===== src/rtl/struct_field_pkg.sv =====
// Shared types for the packed-struct field serializer: FSM states and the
// field index that tags each output beat.
package struct_field_pkg;

  typedef enum logic [1:0] {
    IDLE  = 2'd0,
    EMIT0 = 2'd1,
    EMIT1 = 2'd2
  } state_e;

  typedef enum logic {
    FIELD_IDX0 = 1'b0,
    FIELD_IDX1 = 1'b1
  } field_idx_e;

endpackage


===== src/rtl/struct_field_serializer.sv =====
// Accepts one packed two-field struct word per handshake and replays its
// fields, field0 first, as zero-extended beats on a narrower output lane.
module struct_field_serializer
  import struct_field_pkg::*;
#(
  parameter int FIELD0_WIDTH = 4,
  parameter int FIELD1_WIDTH = 4
) (
  input  logic                                 clk,
  input  logic                                 rst_n,
  input  logic                                 in_valid,
  output logic                                 in_ready,
  input  logic [FIELD0_WIDTH+FIELD1_WIDTH-1:0] in_data,
  output logic                                 out_valid,
  input  logic                                 out_ready,
  output logic [((FIELD0_WIDTH > FIELD1_WIDTH) ? FIELD0_WIDTH : FIELD1_WIDTH)-1:0] out_data,
  output logic                                 out_idx,
  output logic                                 out_last
);

  localparam int OUT_WIDTH = (FIELD0_WIDTH > FIELD1_WIDTH) ? FIELD0_WIDTH : FIELD1_WIDTH;

  // Field0 occupies the MSB side, matching the slice-based writers.
  typedef struct packed {
    logic [FIELD0_WIDTH-1:0] field0;
    logic [FIELD1_WIDTH-1:0] field1;
  } word_t;

  function automatic logic [OUT_WIDTH-1:0] zext_field0(input word_t w);
    return OUT_WIDTH'(w.field0);
  endfunction

  function automatic logic [OUT_WIDTH-1:0] zext_field1(input word_t w);
    return OUT_WIDTH'(w.field1);
  endfunction

  state_e                 state_q, state_d;
  word_t                  hold_q, hold_d;
  logic                   out_valid_q, out_valid_d;
  logic [OUT_WIDTH-1:0]   out_data_q, out_data_d;
  field_idx_e             out_idx_q, out_idx_d;
  logic                   out_last_q, out_last_d;
  word_t                  in_word;
  logic                   accept;

  assign in_word = word_t'(in_data);

  // Ready depends only on state and out_ready so producers may wait on it.
  always_comb begin
    in_ready = 1'b0;
    if (rst_n) begin
      case (state_q)
        IDLE:    in_ready = 1'b1;
        EMIT1:   in_ready = out_ready;
        default: in_ready = 1'b0;
      endcase
    end
  end

  assign accept = in_valid & in_ready;

  always_comb begin
    // NOTE: every signal gets its hold value first so no path can infer a latch.
    state_d     = state_q;
    hold_d      = hold_q;
    out_valid_d = out_valid_q;
    out_data_d  = out_data_q;
    out_idx_d   = out_idx_q;
    out_last_d  = out_last_q;

    case (state_q)
      IDLE: begin
        if (accept) begin
          hold_d      = in_word;
          state_d     = EMIT0;
          out_valid_d = 1'b1;
          out_data_d  = zext_field0(in_word);
          out_idx_d   = FIELD_IDX0;
          out_last_d  = 1'b0;
        end
      end

      EMIT0: begin
        if (out_ready) begin
          state_d    = EMIT1;
          out_data_d = zext_field1(hold_q);
          out_idx_d  = FIELD_IDX1;
          out_last_d = 1'b1;
        end
      end

      EMIT1: begin
        if (out_ready) begin
          if (accept) begin
            // Back-to-back word: field0 of the next word follows with no bubble.
            hold_d      = in_word;
            state_d     = EMIT0;
            out_valid_d = 1'b1;
            out_data_d  = zext_field0(in_word);
            out_idx_d   = FIELD_IDX0;
            out_last_d  = 1'b0;
          end else begin
            state_d     = IDLE;
            out_valid_d = 1'b0;
            out_data_d  = '0;
            out_idx_d   = FIELD_IDX0;
            out_last_d  = 1'b0;
          end
        end
      end

      default: begin
        state_d     = IDLE;
        out_valid_d = 1'b0;
        out_data_d  = '0;
        out_idx_d   = FIELD_IDX0;
        out_last_d  = 1'b0;
      end
    endcase
  end

  // NOTE: state is updated with non-blocking assignments so all registers
  // sample the same pre-edge values.
  always_ff @(posedge clk or negedge rst_n) begin
    if (!rst_n) begin
      state_q     <= IDLE;
      hold_q      <= '0;
      out_valid_q <= 1'b0;
      out_data_q  <= '0;
      out_idx_q   <= FIELD_IDX0;
      out_last_q  <= 1'b0;
    end else begin
      state_q     <= state_d;
      hold_q      <= hold_d;
      out_valid_q <= out_valid_d;
      out_data_q  <= out_data_d;
      out_idx_q   <= out_idx_d;
      out_last_q  <= out_last_d;
    end
  end

  assign out_valid = out_valid_q;
  assign out_data  = out_data_q;
  assign out_idx   = out_idx_q;
  assign out_last  = out_last_q;

  // Field extraction must agree with the packing of the held word.
  always_comb begin
    assert (out_last === out_idx)
      else $error("out_last disagrees with out_idx");
    if (state_q == EMIT0) begin
      assert (out_data_q == zext_field0(hold_q))
        else $error("field0 beat does not match held word");
    end
    if (state_q == EMIT1) begin
      assert (out_data_q == zext_field1(hold_q))
        else $error("field1 beat does not match held word");
    end
  end

endmodule


===== config.mk =====
export PLATFORM = asap7
export DESIGN_NAME = struct_field_serializer
export DESIGN_NICKNAME = d
export VERILOG_FILES = /design/src/rtl/struct_field_pkg.sv /design/src/rtl/struct_field_serializer.sv
export SDC_FILE = /design/constraint.sdc
export NUM_CORES = 1
export LEC_CHECK = 0
export BUFFER_PORTS_ARGS = -buffer_cell BUFx2_ASAP7_75t_R
export CORE_UTILIZATION = 30
export CORNER = TC
export DETAILED_ROUTE_END_ITERATION = 16
export GPL_TIMING_DRIVEN = 0
export PLACE_DENSITY_LB_ADDON = 0.1
export SLEW_MARGIN = 20
export SYNTH_ARGS = -nofsm -noshare
export SYNTH_HDL_FRONTEND = slang
export SYNTH_SLANG_ARGS = --single-unit

===== constraint.sdc =====
# times in ps, capacitances in fF
create_clock -name clk -period 364 [get_ports clk]
set_input_delay 72.8 -clock clk [delete_from_list [all_inputs] [get_ports clk]]
set_output_delay 72.8 -clock clk [all_outputs]
set_load 1 [all_outputs]

==> impl_metrics.ini, run 1 <==
[final_layout]
layout_common_cells = BUFx2, INVx1, DFFASRHQNx1, TIEHIx1, OA21x2
drive_gt1_frac = 0.450
final_cell_area_um2 = 12.5
num_antenna_cells = 0
syn_to_final_growth_pct = 35.7
nets = 113
layout_commonest_cell = BUFx2
final_util = 0.423

[cts]
cts_setup_buffers = 0
cts.clk_slew.worst_paths_ps = 21
cts.sinks = 11
clkLatencyLatePin_ps = 40
cts.repair.resized = 0
cts_max_level = 1
cts_made_buffers = 3
cts_hold_buf = 0
cts_tree = built
cts-root-buf = BUFx2
clockBufferDepth = 2

[place]
placed_area_um2 = 12.2
numPortBuffers = 19
hpwl_um = 132
gp_congestion = 0.457

[global_route]
grt_max_degree = 14
grt_pass1_wl_um = 274
grt_overflow = 0
first_global_vias = 650
grt_usage = 0.0380

[synth]
avgSynthCellArea_um2 = 0.137
ys_types = 17
seq_area_frac_synth = 0.454
synth_top_cell_area_share = 0.454
ys_ff_latch = 11
yosys-top-cells-area = DFFASRHQNx1, OA21x2, AO21x2
synth_top_area_cell = DFFASRHQNx1
syn_area_um2 = 9.19
postSynthCellCount = 67
synth_warnings = 1

[worst_setup_path]
reg2reg_slack_ps = 145
r2r_start = state_q[0]
cp_max_fo = 10
crit_path_start = state_q[0]
crit_arrival_ps = 206
endpoint_kind = output port
critPathKind = reg -> out
crit_required_ps = 291
r2r-end = hold_q[2]
start_kind = flop
worstRegToRegCells = 6

[hold_path]
min-delay-path-class = in -> async

[detailed_routing]
drtAntennaViolNets = 0
vias = 685
wirelength_um = 163
vias_per_cell = 4.89
drt_iter0_markers = 5
route.detailed.drc = 0
wl_per_cell_um = 1.16
drt-pass1-iter-count = 2

[sta]
max_clock_freq_ghz = 3.58
maxSlewViolCount = 0
fin_crit_ps = 279
finClkSkew_ps = 2.37
worst_pin_slew_ps = 53.6
finalHoldViolations = 0
setup-tns-final_ps = 0
period_share = 0.767
final-setup-viol-count = 0
grt_setup_unrepaired = no
maxSlewHeadroom = 0.833
hold_ws_ps = 29.8

[power]
leakagePower_nw = 8.07
power_per_cell_area_nw_per_um2 = 11600
irDropWorstVdd_v = 0.00431

[die]
fp.dieH_um = 7.53
die-area_um2 = 56.7
ios = 20
std_cell_rows = 20
start_util = 0.312
core_um2 = 29.5
die_w_um = 7.53

[run_status]
outcome = completed

[job]
maxCapViolCount = 0
critical path, cell delays in order, from the launching register on:
cell and delay, ps:
DFFASRHQNx1 62, BUFx6f 25, OA211x2 40, BUFx6f 19, BUFx2 18
stage by stage:
step | setup WS (ps) | std cells | power, mW
after floorplan | 154 | 77 | 0.106
after global placement | 97.2 | 136 | 0.123
after detailed placement | 96.5 | 136 | 0.123
after CTS | 83.8 | 140 | 0.146
after global routing | 77.3 | 140 | 0.151
final | 84.8 | 140 | 0.144
cells by family after synthesis:
group / share of synthesized area
flops: 0.454
simple gates: 0.197
compound gates: 0.230
other cells: 0.00476
buf+inv: 0.114
metal layers:
layer	up-vias	track usage	wire, um
M1	277	-	-
M3	29	0.0661	70
M7	-	0	0
M6	0	0	0
M5	0	0.0228	12
M4	15	0.0259	13
M2	364	0.0753	67
how the worst max path moves through the flow:
stage	to	cells after the start
floorplan	in_ready	3
global placement	in_ready	4
detailed placement	in_ready	4
CTS	in_ready	4
global route	in_ready	4
finish	in_ready	4
layout make-up:
class / count / area, um2
plain buffers: 4 / 0.510
clock buffers: 4 / 0.292
fillers: 170 / 17.0
inverters: 12 / 0.539
multi-input cells: 39 / 3.92
flip-flops and latches: 11 / 4.17
well taps: 40 / 1.17
tie cells: 11 / 0.481
repair buffers: 19 / 1.39
cell usage after synthesis:
library cell  instances
AND2x2                2
AND2x4                1
AND3x1                5
AO21x1                1
AO21x2                6
AO221x1               4
BUFx2                 1
BUFx6f                3
DFFASRHQNx1          11
INVx1                11
INVx2                 1
NAND2x1               1
NOR2x1                5
OA211x2               1
OA21x2                7
OR3x1                 6
TIEHIx1               1
state kept, by name, summed over array words and instances, names as in the netlist:
register and count:
hold_q 4, out_data 4, out_last 1, out_valid 1, state_q 1
report_power, final:
group          switching (mW)  internal, mW
Clock                  0.0119        0.0111
Combinational          0.0280        0.0382
Sequential            0.00499        0.0502
Note: power is estimated with default switching activity, not from simulation.
==> run 2, diff against run 1 <==
==> constraint.sdc (replaced) <==
# times in ps, capacitances in fF
create_clock -name clk -period 260 [get_ports clk]
set_input_delay 52 -clock clk [delete_from_list [all_inputs] [get_ports clk]]
set_output_delay 52 -clock clk [all_outputs]
set_load 1 [all_outputs]
==> run 2 against run 1 <==
Effect of this change:
- non-clock buffer count rose by 3
- register-to-register slack got worse by 100 ps
- combinational power rose by 44%
- via count rose by 3.4%
- first-iteration DRC count rose by 20%
- critical endpoint unchanged
==> impl_metrics.ini, run 2 (synthesis gave the netlist of run 1 again) <==
[detailed_routing]
vias_per_cell = 4.95
route.detailed.drc = 0
drtAntennaViolNets = 0
vias = 708
wirelength_um = 173
drt-pass1-iter-count = 2
drt_iter0_markers = 6
wl_per_cell_um = 1.21

[power]
leakagePower_nw = 8.31
switching_share = 0.312
p_sw_uw = 63.9
irDropWorstVdd_v = 0.00608
p_int_uw = 141
power_per_cell_area_nw_per_um2 = 16200
seqPwrFrac = 0.378
p_comb_frac = 0.464
p_clk_frac = 0.158

[run_status]
outcome = completed

[sta]
finalHoldViolations = 0
hold_ws_ps = 8.83
grt_setup_unrepaired = no
fin_crit_ps = 244
final-setup-viol-count = 0
maxSlewViolCount = 0
finClkSkew_ps = 2.54
setup-tns-final_ps = 0
period_share = 0.937
worst_pin_slew_ps = 53.5
max_clock_freq_ghz = 4.11
maxSlewHeadroom = 0.833

[global_route]
grt_max_degree = 14
grt_usage = 0.0380
grt_overflow = 0
first_global_vias = 650
grt_pass1_wl_um = 274

[worst_setup_path]
start_kind = flop
crit_path_top_delay_cell = DFFASRHQNx1
slowest_delay_ps = 66
critPathKind = reg -> out
path_cells = BUFx6f > OA211x2 > BUFx2
crit_required_ps = 208
cp_max_fo = 4
crit_arrival_ps = 192
endpoint_kind = output port

[die]
ios = 20
die-area_um2 = 56.7
die_w_um = 7.53
std_cell_rows = 20
fp.dieH_um = 7.53
core_um2 = 29.5
start_util = 0.312

[hold_path]
min-delay-path-class = in -> async

[final_layout]
syn_to_final_growth_pct = 37.8
nets = 116
drive_gt1_frac = 0.466
num_antenna_cells = 0
layout_commonest_cell = BUFx2
layout_common_cells = BUFx2, INVx1, DFFASRHQNx1, TIEHIx1, OA21x2
instances_no_fill = 143

[cts]
cts.sinks = 11
cts.clk_slew.worst_paths_ps = 21
clkLatencyLatePin_ps = 40
cts_made_buffers = 3
cts_max_level = 1
cts_tree = built
cts_hold_buf = 0
clockBufferDepth = 2
cts-root-buf = BUFx2

[place]
gp_congestion = 0.457
numPortBuffers = 19
dp_cells = 136
hpwl_um = 132

[job]
maxCapViolCount = 0
## run 2: critical path: cells and delay by family, from the launching register on
family,cells,cell delay (ps)
buffers and inverters,2,47
AO/OA/AOI/OAI,1,38
flip-flops,1,66
## run 2: final timing paths
path	to	cells after the start	slack, ps	start
min in group clk	hold_q[3]	2	33	in_data[3]
max	in_ready	3	16	state_q[0]
min reg2reg	out_valid	2	72	out_valid
min	out_data[1]	1	9	rst_n
max reg2reg	out_data[2]	6	44	state_q[0]
max in group asynchronous	hold_q[1]	1	233	rst_n
## run 2: per-layer routing
metal  up-vias  part of all wire  global-route usage  wire [um]
M7           -                 0                   0          0
M2         377              0.40              0.0753         69
M4          14             0.075              0.0259         13
M3          34              0.46              0.0661         79
M6           0                 0                   0          0
M5           0             0.058              0.0228         10
M1         283                 -                   -          -
## run 2: stage by stage
step / instance area (um2) / power [mW] / setup slack (ps) / util
6_report: 12.7 / 0.205 / 16.5 / 0.430
5_1_grt: 12.7 / 0.214 / 7.98 / 0.430
4_1_cts: 12.5 / 0.205 / 0.583 / 0.423
3_5_place_dp: 12.2 / 0.172 / 30.7 / 0.413
3_3_place_gp: 12.2 / 0.172 / 32.2 / 0.413
2_1_floorplan: 9.62 / 0.148 / 53.6 / -
## run 2: timing repair
action,in CTS,in global routing
setup buffers,0,3
setup endpoints to repair,0,1
hold endpoints to repair,0,0
resized for setup,0,0
## run 2: final cells by class
cell class                      instances  area, um2
Tie cell                               11      0.481
Tap cell                               40       1.17
Fill cell                             167       16.8
Buffer                                  3      0.365
Timing Repair Buffer                   23       1.72
Inverter                               12      0.539
Sequential cell                        11       4.17
Multi-Input combinational cell         39       3.92
Clock buffer                            4      0.292
## run 2: power groups by stage
stage                     sequential (mW)  clock, mW  combinational (mW)
after floorplan                    0.0782          0              0.0699
after global placement             0.0789          0              0.0932
after detailed placement           0.0788          0              0.0937
after CTS                          0.0774     0.0333              0.0940
after global routing               0.0781     0.0355               0.100
final                              0.0774     0.0323              0.0952
